`src/rtl/ahb2_apb_bridge.sv`:
```
// AHB2 slave to APB3 master bridge: each accepted AHB beat becomes one APB
// SETUP/ACCESS transaction, with alignment/size checks and a bounded ACCESS timeout.
module ahb2_apb_bridge #(
  parameter int ADDR_WIDTH     = 32,
  parameter int DATA_WIDTH     = 32,
  parameter int TIMEOUT_CYCLES = 255
) (
  input  logic                  clk,
  input  logic                  rst,
  input  logic                  hsel_i,
  input  logic [ADDR_WIDTH-1:0] haddr_i,
  input  logic [1:0]            htrans_i,
  input  logic                  hwrite_i,
  input  logic [2:0]            hsize_i,
  input  logic [2:0]            hburst_i,
  input  logic [DATA_WIDTH-1:0] hwdata_i,
  input  logic                  hready_i,
  output logic                  hreadyout_o,
  output logic [1:0]            hresp_o,
  output logic [DATA_WIDTH-1:0] hrdata_o,
  output logic [ADDR_WIDTH-1:0] paddr_o,
  output logic                  psel_o,
  output logic                  penable_o,
  output logic                  pwrite_o,
  output logic [DATA_WIDTH-1:0] pwdata_o,
  input  logic [DATA_WIDTH-1:0] prdata_i,
  input  logic                  pready_i,
  input  logic                  pslverr_i
);

  localparam int MAX_SIZE = $clog2(DATA_WIDTH / 8);
  localparam int CNT_W    = (TIMEOUT_CYCLES < 2) ? 1 : $clog2(TIMEOUT_CYCLES);
  localparam logic [CNT_W-1:0] CNT_LAST =
    CNT_W'((TIMEOUT_CYCLES > 0) ? (TIMEOUT_CYCLES - 1) : 0);
  localparam logic TIMEOUT_EN = (TIMEOUT_CYCLES != 0);

  localparam logic [1:0] RESP_OKAY  = 2'b00;
  localparam logic [1:0] RESP_ERROR = 2'b01;

  typedef enum logic [2:0] {
    ST_IDLE,
    ST_SETUP,
    ST_ACCESS,
    ST_DONE,
    ST_ERR1,
    ST_ERR2
  } state_t;

  state_t                state_reg, state_next;
  logic [ADDR_WIDTH-1:0] paddr_reg;
  logic                  pwrite_reg;
  logic [DATA_WIDTH-1:0] hrdata_reg;
  logic [CNT_W-1:0]      cnt_reg;

  logic       accept_window;
  logic       accept;
  logic       illegal;
  logic [6:0] addr_low;
  logic [6:0] align_mask;
  logic       psel_comb, penable_comb, hreadyout_comb;
  logic [1:0] hresp_comb;

  // Burst type and the NONSEQ/SEQ distinction do not affect behaviour.
  logic unused_inputs;
  assign unused_inputs = ^{hburst_i, htrans_i[0]};

  assign accept_window = (state_reg == ST_IDLE) || (state_reg == ST_DONE) ||
                         (state_reg == ST_ERR2);
  assign accept        = accept_window && hsel_i && hready_i && htrans_i[1];

  // Only the low 7 address bits matter: hsize tops out at 128 bytes.
  assign addr_low   = 7'(haddr_i);
  assign align_mask = (7'd1 << hsize_i) - 7'd1;
  assign illegal    = (hsize_i > 3'(MAX_SIZE)) || (|(addr_low & align_mask));

  always_comb begin
    state_next     = state_reg;
    psel_comb      = 1'b0;
    penable_comb   = 1'b0;
    hreadyout_comb = 1'b1;
    hresp_comb     = RESP_OKAY;
    case (state_reg)
      ST_IDLE, ST_DONE, ST_ERR2: begin
        hresp_comb = (state_reg == ST_ERR2) ? RESP_ERROR : RESP_OKAY;
        if (accept) begin
          state_next = illegal ? ST_ERR1 : ST_SETUP;
        end else begin
          state_next = ST_IDLE;
        end
      end
      ST_SETUP: begin
        psel_comb      = 1'b1;
        hreadyout_comb = 1'b0;
        state_next     = ST_ACCESS;
      end
      ST_ACCESS: begin
        psel_comb      = 1'b1;
        penable_comb   = 1'b1;
        hreadyout_comb = 1'b0;
        if (pready_i) begin
          state_next = pslverr_i ? ST_ERR1 : ST_DONE;
        end else if (TIMEOUT_EN && (cnt_reg == CNT_LAST)) begin
          state_next = ST_ERR1;
        end
      end
      ST_ERR1: begin
        hreadyout_comb = 1'b0;
        hresp_comb     = RESP_ERROR;
        state_next     = ST_ERR2;
      end
      default: begin
        state_next = ST_IDLE;
      end
    endcase
  end

  always_ff @(posedge clk or posedge rst) begin
    if (rst) begin
      state_reg  <= ST_IDLE;
      paddr_reg  <= '0;
      pwrite_reg <= 1'b0;
      hrdata_reg <= '0;
      cnt_reg    <= '0;
    end else begin
      state_reg <= state_next;
      if (accept) begin
        paddr_reg  <= haddr_i;
        pwrite_reg <= hwrite_i;
      end
      if (state_next == ST_SETUP) begin
        cnt_reg <= '0;
      end else if (state_reg == ST_ACCESS) begin
        cnt_reg <= cnt_reg + 1'b1;
      end
      if ((state_reg == ST_ACCESS) && pready_i && !pslverr_i && !pwrite_reg) begin
        hrdata_reg <= prdata_i;
      end
    end
  end

  assign hreadyout_o = hreadyout_comb;
  assign hresp_o     = hresp_comb;
  assign hrdata_o    = hrdata_reg;
  assign paddr_o     = paddr_reg;
  assign psel_o      = psel_comb;
  assign penable_o   = penable_comb;
  assign pwrite_o    = pwrite_reg;
  // The AHB master holds hwdata while hreadyout is low, so this is stable for the APB beat.
  assign pwdata_o    = hwdata_i;

endmodule

```
`config.mk`:
```
export PLATFORM = asap7
export DESIGN_NAME = ahb2_apb_bridge
export DESIGN_NICKNAME = d
export VERILOG_FILES = /design/src/rtl/ahb2_apb_bridge.sv
export SDC_FILE = /design/constraint.sdc
export NUM_CORES = 1
export LEC_CHECK = 0
export ABC_AREA = 1
export BUFFER_PORTS_ARGS = -buffer_cell BUFx2_ASAP7_75t_R
export CAP_MARGIN = 40
export CORE_ASPECT_RATIO = 1.5
export CORE_MARGIN = 1
export CORE_UTILIZATION = 50
export CORNER = WC
export CTS_CLUSTER_DIAMETER = 25
export DETAILED_ROUTE_END_ITERATION = 12
export PLACE_DENSITY_LB_ADDON = 0.25
export SYNTH_ARGS = -nofsm -noshare
export SYNTH_HDL_FRONTEND = slang
export SYNTH_SLANG_ARGS = --single-unit
```
`constraint.sdc`:
```
# times in ps, capacitances in fF
create_clock -name clk -period 890 [get_ports clk]
set_input_delay 44.5 -clock clk [delete_from_list [all_inputs] [get_ports clk]]
set_output_delay 44.5 -clock clk [all_outputs]
set_load 5 [all_outputs]
```
Word-level counts from Yosys, hierarchy flattened:

Cells that the tools add are included.

* add/sub/neg operators: 2
* order comparisons: 1
* equality and inequality tests: 7
* shift-type cells: 1
* multiplexer cells: 13
* bitwise logic cells: 1
* reduce and logical (&&, ||, !) cells: 17

Operators with widths (number)
* two-way mux 8 bit: 2
* two-way mux 3 bit: 5
* one-hot mux 3 bit (4 select lines): 1
* adder 8 x 1 -> 8 bit, second input constant: 1
* equality test 8 bit, second input constant: 1
* bitwise AND 7 bit: 1
* OR reduction 7 bit: 1
* left shift 1 x 3 -> 7 bit, first input constant: 1
* subtractor 7 x 1 -> 7 bit, second input constant: 1
* equality test 3 x 1 -> 1 bit, second input constant: 2
* equality test 3 x 2 -> 1 bit, second input constant: 2
* equality test 3 bit, second input constant: 2
* logical AND 1 bit: 6
* OR reduction 3 bit: 2
* two-way mux 1 bit: 4
* greater-than comparator 3 x 2 -> 1 bit, second input constant: 1
* zero test 3 bit: 1
* logical OR 1 bit: 3
* zero test 1 bit: 2
* one-hot mux 1 bit (2 select lines): 1
* nonzero test 2 bit: 1
* OR reduction 2 bit: 1

* register bits after elaboration: 76
* output and inout port bits: 102
* word-level logic and storage cells: 47

Depth between registers and ports, before layout:

Gate-level depths: netlist of run 1.

* depth after elaboration: 10
* gate-level depth with buffers: 8
* mapped depth without buffers: 7

Worst setup path after synthesis of run 1:

No wires, ideal clock.

* kind: flip-flop to flip-flop
* from: register state_reg[2]
* to: register hrdata_reg[17] (netlist: hrdata_o[17])
* data arrival time: 403.5 ps
* required time: 853.4 ps
* path slack: 450.0 ps
* stages on the path, launching flop included: 8
* clock period less this slack: 440.0 ps
* cell sequence: DFFASRHQNx1 -> NAND3x2 -> INVx6 -> AND2x4 -> NAND2x2 -> BUFx12f -> NAND2x1 -> OAI21x1

* word-level cells in the longest chain between the ends: 4

RTL lines
* from (decl): line 49 `state_t state_reg, state_next;`
* from (signal assigned): line 125 `state_reg <= state_next;`
* equality test 3 x 2 -> 1 bit: line 135 `if ((state_reg == ST_ACCESS) && pready_i && !pslverr_i && !pwrite_reg) begin`
* logical AND 1 bit (3 in a row): line 135
* to (signal assigned): line 136 `hrdata_reg <= prdata_i;`
* to (decl): line 52 `logic [DATA_WIDTH-1:0] hrdata_reg;`

No other way between the ends.
A chain may end at the register's enable or synchronous reset.

Final worst setup path of run 1:

* from: register state_reg[2]
* to: register hrdata_reg[20] (netlist: hrdata_o[20])

Same word-level chain as after synthesis.

==> results.txt, run 1 <==
hpwl dp: 842 µm
kind of critical path: flip-flop to flip-flop
via density per instance: 5.25
share of layout cells above drive strength 1: 0.386
Final WS setup: 328 ps
Crit path largest cell delay: 136 ps
Max Fclk: 1780 MHz
Comb power frac: 0.515
unrepaired setup endpoints after global routing: no
Root Buffer: BUFx4
Yosys reg bits: 76
worst-path fanout max: 44
GP Congestion: 0.540
Die H: 15.3 µm
Leak: 746 nW
P_sw: 0.000193 W
CP endpoint kind: flip-flop
area post-placement: 71.5 µm²
clock latency on the worst-skew pair: 91 ps
Port Buffers: 143
vias in the first global route: 4335
core area: 114 µm²
clock sink total: 76
CP Cell Sequence: NAND3x2, INVx6, AND2x4, NAND2x2, BUFx6f, NAND2x1, OAI21x1
I/O Pins: 213
pre-CTS setup slack: 337 ps
P_int: 0.000231 W
first-pass GRT wire length: 1960 µm
largest net degree at the start of global routing: 51
worst-margin pin slew: 249 ps
Slowest cell on crit path: DFFASRHQNx1
DRT antenna net count: 0
Worst Path Required: 947 ps
CP delay by family, top: simple AND/OR/NAND/NOR gates
WP data arrival: 620 ps
sequential share of the synthesized area: 0.490
Final Slew Violations: 0
setup tns final: 0 ps
deepest clock path buffer count: 2
die area: 166 µm²
die width: 10.9 µm
max_cap viols: 0
critical path startpoint: state_reg[2]
Reg2Reg Setup Slack: 328 ps
Iter 0 DRT Violations: 121
WL/cell: 1.44 µm
Max IR drop VDD: 1.52 mV
synthesized netlist cell count: 433
clock skew: 6.05 ps
CTS tree: built
n_diodes: 0
synth unique cells: 25
violations in the final reports: negative hold slack
DR WL M3: 566 µm
worst hold slack: -4.70 ps
Seq pwr share: 0.364
Tot GR Track Use: 0.0899
Final nets: 826
YS warnings: 1
# rows: 48
Pwr Density: 5300 nW/µm²
Period minus WS final: 562 ps
crit path launch type: flip-flop
r2r startpoint: state_reg[2]
net switching fraction of the power: 0.454
fin crit share: 0.632
cts bufs inserted: 9
depth of the most critical reg-to-reg path: 7
remaining global-route overflow: 0
drt first pass iters: 3
Crit Reg-Reg Endpoint: hrdata_o[20]
Max-slew headroom: 0.222
M4 wire len: 148 µm
Clock transition at path regs: 36 ps
CP Depth: 7
CP bufs+invs: 2
Area growth syn-to-layout: 36.2%
Post-Route WL: 1180 µm
Clk pwr share: 0.120
mapped cell area: 58.8 µm²
synthesized area per cell: 0.136 µm²
Initial Util: 0.516
Fin. Hold Viols: 3
H-Tree Depth: 3
# setup viols final: 0
worst hold path type: input port to async pin
Final Cell Area: 80.1 µm²
via count: 4286
DRC viols: 0
M2 Routed Length: 389 µm
run status: finished with violations
-- placed cells by master, fill, tap and decap left out, drive strengths merged --
cell type  instances
NAND2             77
NAND3              3
AOI211             2
AOI21              8
TIELO              1
DFFASRHQN         76
NOR3               2
AND2               6
BUF              253
OR3                1
INV              122
AND3               2
OAI21             69
XOR2               5
NOR2              16
AO21               1
TIEHI             76
-- power by group through the flow --
stage	Clock [W]	Combinational (W)	Sequential, W
after CTS	0.0000520	0.000219	0.000155
final	0.0000510	0.000219	0.000155
after detailed placement	0	0.000214	0.000157
after global placement	0	0.000211	0.000156
after global routing	0.0000545	0.000230	0.000157
after floorplan	0	0.000168	0.000154
-- worst max-delay path by stage --
stage                   end  slack, ps
2_1_floorplan  hrdata_o[17]        450
3_3_place_gp    hrdata_o[7]        346
3_5_place_dp   hrdata_o[20]        337
4_1_cts        hrdata_o[20]        334
5_1_grt         hrdata_o[3]        302
6_report       hrdata_o[20]        328
-- worst reg2reg max path: cells and delay by family (launching register included) --
family | cells | stage delay [ps]
buf+inv | 2 | 129
simple gates | 4 | 246
compound gates | 1 | 19
flops | 1 | 136
-- synthesized netlist by cell type, drive strengths merged --
cell type	instances	share of area
INV	117	0.089
NAND2	77	0.12
DFFASRHQN	76	0.49
OAI21	69	0.14
BUF	46	0.072
NOR2	16	0.024
AOI21	8	0.016
AND2	6	0.0099
XOR2	5	0.014
NAND3	3	0.010
AND3	2	0.0030
AOI211	2	0.0059
NOR3	2	0.0055
AO21	1	0.0015
OR3	1	0.0015
TIEHI	1	0.00074
TIELO	1	0.00074
-- through the flow --
stage,hold slack [ps],total power [W],instances,util
finish,-4.70,0.000424,816,0.702
global route,0.162,0.000441,816,0.702
CTS,0.0302,0.000426,807,0.696
detailed placement,77.1,0.000370,705,0.627
global placement,76.3,0.000367,705,0.627
floorplan,48.6,0.000322,508,-
-- metal layers --
| layer | track usage | part of all wire | up-vias |
|---|---|---|---|
| M7 | 0 | 0 | - |
| M6 | 0.0107 | 0.0093 | 0 |
| M5 | 0.0278 | 0.053 | 30 |
| M4 | 0.0458 | 0.13 | 94 |
| M3 | 0.181 | 0.48 | 262 |
| M2 | 0.180 | 0.33 | 2187 |
| M1 | - | - | 1713 |
-- logic make-up after synthesis --
family | after synthesis | share of synthesized area
XOR/XNOR | 5 | 0.0136
buffers and inverters | 163 | 0.161
other | 2 | 0.00149
flip-flops | 76 | 0.490
AO/OA/AOI/OAI | 80 | 0.160
AND/OR/NAND/NOR | 107 | 0.174
-- area by class of cell --
type,instances,area [µm²]
clock buffers,11,1.30
clock inverters,5,0.408
fillers,567,34.0
inverters,117,5.26
multi-input cells,192,20.4
flip-flops and latches,76,28.8
well taps,96,2.80
tie cells,77,3.37
repair buffers,242,17.7
-- what timing repair did --
item / CTS / global route
gates resized for setup: 0 / 0
hold buffers: 86 / 9
setup buffers: 0 / 0
hold endpoints to repair: 66 / 9
Power figures use the tool's default switching activity.
==> run 2, diff against run 1 <==
Settings changed: CORE_UTILIZATION 50 to 49.
Clock period 890 ps to 520 ps, I/O delays scaled along.
==> run 2 against run 1 <==
Against the previous run: the flow now finishes without violations; first-iteration DRC count is 60% lower; sequential share of layout area decreased by 1.6 points; die area up 1.7%; worst hold slack better by 11 ps; via count is 7.3% higher; clock skew up 0.051 ps; design area rose by 4.6%; sequential power grew 71%; final cell count increased by 5.6%; critical path depth unchanged; setup slack lost 290 ps; critical path type unchanged; highest routed layer unchanged.
==> results.txt, run 2 (synthesis results as in run 1) <==
I/O Pins: 213 (unchanged)
cts bufs inserted: 9 (unchanged)
worst-margin pin slew: 161 ps (-88.0 ps)
net switching fraction of the power: 0.450 (-0.00409)
Max IR drop VDD: 2.44 mV (+61%)
Port Buffers: 143 (unchanged)
H-Tree Depth: 3 (unchanged)
Clk pwr share: 0.126 (+0.006)
Clock transition at path regs: 38 ps (+2 ps)
die area: 169 µm² (+1.7%)
core area: 118 µm² (+3.3%)
Fin. Hold Viols: 0 (-3)
Slowest cell on crit path: DFFASRHQNx1
DRT antenna net count: 0 (unchanged)
Period minus WS final: 485 ps (-76.7 ps)
# setup viols final: 0 (unchanged)
run status: finished clean
fin crit share: 0.933 (+0.302)
CP Cell Sequence: INVx1, NAND2x1, XOR2x2, NOR2x1, BUFx3, NAND2x1, OAI21x1
Hold-fix buffers, CTS: 134 (+56%)
Worst Path Required: 579 ps (-368 ps)
most common cell after layout, fill and taps aside: BUFx2
Die H: 15.4 µm (+0.88%)
Initial Util: 0.499 (-0.0166)
CP delay by family, top: simple AND/OR/NAND/NOR gates
n_diodes: 0 (unchanged)
max_cap viols: 0 (unchanged)
most frequent cells in the layout: 278 x BUFx2, 114 x INVx1, 76 x DFFASRHQNx1, 76 x TIEHIx1, 72 x NAND2x1
setup tns final: 0 ps (unchanged)
Max Fclk: 2060 MHz (+16%)
Iter 0 DRT Violations: 49 (-60%)
GP Congestion: 0.526 (-2.7%)
worst-path fanout max: 16 (-64%)
Post-Place Cells: 711 (+0.85%)
largest net degree at the start of global routing: 42 (-18%)
die width: 10.9 µm (+0.83%)
kind of critical path: flip-flop to flip-flop
most frequent CP cell: NAND2x1
Area growth syn-to-layout: 42.4%
deepest clock path buffer count: 2 (unchanged)
Comb power frac: 0.515 (about the same)
Post-Route WL: 1220 µm (+3.2%)
P_sw: 0.000332 W (+72%)
CP bufs+invs: 2 (unchanged)
worst hold path type: input port to flip-flop
Final nets: 870 (+5.3%)
hpwl dp: 844 µm (+0.23%)
Seq pwr share: 0.359 (-0.005)
Crit path largest cell delay: 122 ps (-14 ps)
clock skew: 6.10 ps (+0.0512 ps)
remaining global-route overflow: 0 (unchanged)
Pwr Density: 8800 nW/µm² (+66%)
non-filler cells, final: 862 (+5.6%)
vias in the first global route: 4468 (+3.1%)
unrepaired setup endpoints after global routing: no
WL/cell: 1.41 µm (-2.3%)
clock sink total: 76 (unchanged)
Leak: 807 nW (+8.2%)
DRC viols: 0 (unchanged)
Tot GR Track Use: 0.0919 (+0.00202)
# rows: 49 (+2.1%)
crit path launch type: flip-flop
via count: 4599 (+7.3%)
via density per instance: 5.34 (+1.6%)
Final Slew Violations: 0 (unchanged)
drt first pass iters: 3 (unchanged)
Max-slew headroom: 0.497 (+0.275)
clock latency on the worst-skew pair: 91 ps (about the same)
share of layout cells above drive strength 1: 0.421 (+0.0354)
CTS tree: built
PostCTS Resize Cnt: 0 (unchanged)
CP endpoint kind: flip-flop
P_int: 0.000405 W (+75%)
Setup Buffers After CTS: 0 (unchanged)
Tot Pwr: 0.000737 W (+74%)
first-pass GRT wire length: 2050 µm (+4.6%)
worst hold slack: 6.74 ps (+11.4 ps)
Fillers: 574 (+1.2%)
Root Buffer: BUFx4
WP data arrival: 545 ps (-75 ps)
-- run 2: tightest hold or removal path, delay by kind of cell --
kind                   cells  cell delay, ps
AOI/OAI and AO/OA          1              12
buffers and inverters      4              88
-- run 2: area by class of cell --
type,count,area [µm²],share of cell area
Timing Repair Buffer,286,21.2,0.253
Inverter,117,5.26,0.0628
Tie cell,77,3.37,0.0402
Clock inverter,4,0.350,0.00418
Sequential cell,76,28.8,0.344
Multi-Input combinational cell,192,20.4,0.244
Tap cell,98,2.86,0.0341
Clock buffer,12,1.50,0.0179
-- run 2: per-stage QoR --
step | area [µm²] | utilization | setup slack [ps]
floorplan | 62.1 | - | 80.0
global placement | 72.1 | 0.612 | 50.8
detailed placement | 72.1 | 0.612 | 44.9
CTS | 83.7 | 0.710 | 40.9
global route | 83.8 | 0.711 | 15.5
finish | 83.8 | 0.711 | 34.6
-- run 2: layer usage --
| layer | vias up | global-route usage | routed length (µm) |
|---|---|---|---|
| M7 | - | 0 | 0 |
| M6 | 0 | 0.00419 | 3 |
| M5 | 22 | 0.0364 | 71 |
| M4 | 108 | 0.0422 | 142 |
| M3 | 286 | 0.183 | 603 |
| M2 | 2382 | 0.188 | 396 |
| M1 | 1801 | - | - |
-- run 2: worst paths after layout --
kind                              start           end  slack, ps  cells past startpoint
hold / removal              prdata_i[3]   hrdata_o[3]          7                      5
setup / recovery           state_reg[0]   paddr_o[18]         35                      7
min in group asynchronous           rst  hrdata_o[28]         19                      4
max in group asynchronous           rst  state_reg[0]        327                      5
setup reg to reg           state_reg[0]   paddr_o[18]         35                      7
hold reg to reg              paddr_o[9]    paddr_o[9]         81                      1
-- run 2: power by group through the flow --
stage | Combinational [W] | Sequential [W] | Clock (W)
after floorplan | 0.000287 | 0.000263 | 0
after CTS | 0.000381 | 0.000265 | 0.0000944
after global routing | 0.000398 | 0.000269 | 0.0000979
after detailed placement | 0.000367 | 0.000268 | 0
after global placement | 0.000363 | 0.000267 | 0
final | 0.000380 | 0.000265 | 0.0000929
==> run 3, diff against run 2 <==
Settings changed: PLACE_DENSITY from default to 0.83, PLACE_DENSITY_LB_ADDON 0.25 to default, SETUP_SLACK_MARGIN from default to 50.0.
==> run 3 against run 2 <==
Against the previous run: via count down 0.13%; worst hold slack worse by 5.6 ps; largest power group unchanged; critical endpoint is now hrdata_o[8]; critical path type unchanged; highest routed layer unchanged; register-to-register slack better by 22 ps; critical path depth unchanged; final cell count down 0.46%; clock power down 5.4%.
==> results.txt, run 3 (synthesis results as in run 1) <==
run status: finished clean
Port Buffers: 143 (unchanged)
deepest clock path buffer count: 2 (unchanged)
most common cell after layout, fill and taps aside: BUFx2
Die H: 15.4 µm (unchanged)
unrepaired setup endpoints after global routing: no
WL/cell: 1.46 µm (+3.5%)
Comb power frac: 0.519 (+0.004)
clock sink total: 76 (unchanged)
hpwl dp: 847 µm (+0.41%)
DRT antenna net count: 0 (unchanged)
r2r startpoint: state_reg[2]
H-Tree Depth: 3 (unchanged)
Tot Pwr: 0.000734 W (-0.42%)
Clock transition at path regs: 37 ps (about the same)
remaining global-route overflow: 0 (unchanged)
Iter 0 DRT Violations: 61 (+24%)
critical path startpoint: state_reg[2]
CP bufs+invs: 2 (unchanged)
Final Slew Violations: 0 (unchanged)
Multi-input gate area: 20.4 µm² (unchanged)
Leak: 794 nW (-1.7%)
Pwr Density: 8810 nW/µm² (+0.10%)
# setup viols final: 0 (unchanged)
# rows: 49 (unchanged)
Max Fclk: 2160 MHz (+4.9%)
CP Cell Sequence: NAND3x2, INVx6, AND2x4, NAND2x2, BUFx6f, NAND2x1, OAI21x1
core area: 118 µm² (unchanged)
Initial Util: 0.499 (unchanged)
Seq pwr share: 0.361 (+0.002)
P_sw: 0.000333 W (+0.47%)
Register Area: 28.8 µm² (unchanged)
worst hold path type: input port to flip-flop
share of layout cells above drive strength 1: 0.418 (-0.00304)
CP Depth: 7 (unchanged)
I/O Pins: 213 (unchanged)
capture point of the worst path: hrdata_o[8]
fin crit share: 0.890 (-0.0433)
P_int: 0.000400 W (-1.1%)
worst-margin pin slew: 218 ps (+57.1 ps)
CP endpoint kind: flip-flop
Clk pwr share: 0.120 (-0.006)
Reg2Reg Setup Slack: 57 ps (+22 ps)
Tot GR Track Use: 0.0950 (+0.00304)
via count: 4593 (-0.13%)
Root Buffer: BUFx4
largest net degree at the start of global routing: 49 (+17%)
Max-slew headroom: 0.318 (-0.179)
Worst Path Required: 577 ps (-3 ps)
Max IR drop VDD: 2.26 mV (-7.3%)
first-pass GRT wire length: 2110 µm (+2.9%)
Final nets: 867 (-0.34%)
CTS tree: built
pre-CTS setup slack: 67.0 ps (+22.1 ps)
max_cap viols: 0 (unchanged)
setup tns final: 0 ps (unchanged)
net switching fraction of the power: 0.454 (+0.00403)
clock skew: 7.09 ps (+0.983 ps)
worst-path fanout max: 36 (+20)
clock latency on the worst-skew pair: 92 ps (about the same)
die width: 10.9 µm (unchanged)
Slowest cell on crit path: DFFASRHQNx1
drt first pass iters: 4 (+1)
depth of the most critical reg-to-reg path: 7 (unchanged)
GP Congestion: 0.545 (+3.7%)
via density per instance: 5.35 (+0.34%)
Crit Reg-Reg Endpoint: hrdata_o[8]
Period minus WS final: 463 ps (-22.5 ps)
kind of critical path: flip-flop to flip-flop
worst hold stages: 5 (unchanged)
Final WS setup: 57.1 ps (+22.5 ps)
Fin. Hold Viols: 0 (unchanged)
vias in the first global route: 4635 (+3.7%)
Area growth syn-to-layout: 41.7%
Post-Route WL: 1250 µm (+3.0%)
Crit path largest cell delay: 138 ps (+15 ps)
WP data arrival: 520 ps (-25 ps)
cts bufs inserted: 9 (unchanged)
die area: 169 µm² (unchanged)
n_diodes: 0 (unchanged)
CP delay by family, top: simple AND/OR/NAND/NOR gates
PostCTS Resize Cnt: 0 (unchanged)
Fillers: 515 (-10%)
DRC viols: 0 (unchanged)
most frequent cells in the layout: 278 x BUFx2, 114 x INVx1, 76 x DFFASRHQNx1, 76 x TIEHIx1, 72 x NAND2x1
crit path launch type: flip-flop
[run 3: changes by cell type in the layout (fill, tap and decap cells not counted)]
cell   delta
BUFx3     -2
BUFx5     -1
BUFx8     -1
INVx3     -1
INVx5     +1
[run 3: how the worst min path moves through the flow]
stage,from,to
after floorplan,prdata_i[21],hrdata_o[21]
after global placement,hwdata_i[11],pwdata_o[11]
after detailed placement,hwdata_i[11],pwdata_o[11]
after CTS,pready_i,state_reg[1]
after global routing,hsize_i[1],state_reg[2]
final,hsize_i[1],state_reg[2]
[run 3: per-layer routing]
| metal | vias to the layer above | wire length (µm) | global-route usage |
|---|---|---|---|
| M1 | 1794 | - | - |
| M2 | 2371 | 402 | 0.184 |
| M3 | 298 | 633 | 0.196 |
| M4 | 116 | 149 | 0.0478 |
| M5 | 14 | 66 | 0.0359 |
| M6 | 0 | 2 | 0.00304 |
| M7 | - | 0 | 0 |
[run 3: worst min-delay path, stage by stage]
cell and delay, ps:
BUFx2 24, AOI21x1 13, OAI21x1 21, NAND2x1 22, NAND2x1 14
[run 3: area by class of cell]
type,instances,share of cell area
clock buffer,11,0.0159
tap,98,0.0343
inverter,117,0.0632
tie,77,0.0404
clock inverter,4,0.00455
multi-input combinational,192,0.245
sequential,76,0.346
timing repair buffer,283,0.251
[run 3: per-stage QoR]
step / std cells / util / instance area, µm² / hold WS [ps]
floorplan: 508 / - / 62.1 / 30.1
global placement: 708 / 0.609 / 71.8 / 52.1
detailed placement: 708 / 0.609 / 71.8 / 52.1
CTS: 856 / 0.706 / 83.2 / 0.138
global route: 858 / 0.707 / 83.3 / 0.150
finish: 858 / 0.707 / 83.3 / 1.13
[run 3: what timing repair did]
action,CTS,global route
setup buffers,0,1
hold endpoints to repair,112,1
setup endpoints to repair,0,27
hold buffers,133,1
[run 3: power by group through the flow]
stage	clock [W]	sequential, W	combinational [W]
floorplan	0	0.000263	0.000287
global placement	0	0.000267	0.000361
detailed placement	0	0.000268	0.000366
CTS	0.0000892	0.000265	0.000379
global route	0.0000935	0.000269	0.000399
finish	0.0000879	0.000265	0.000381
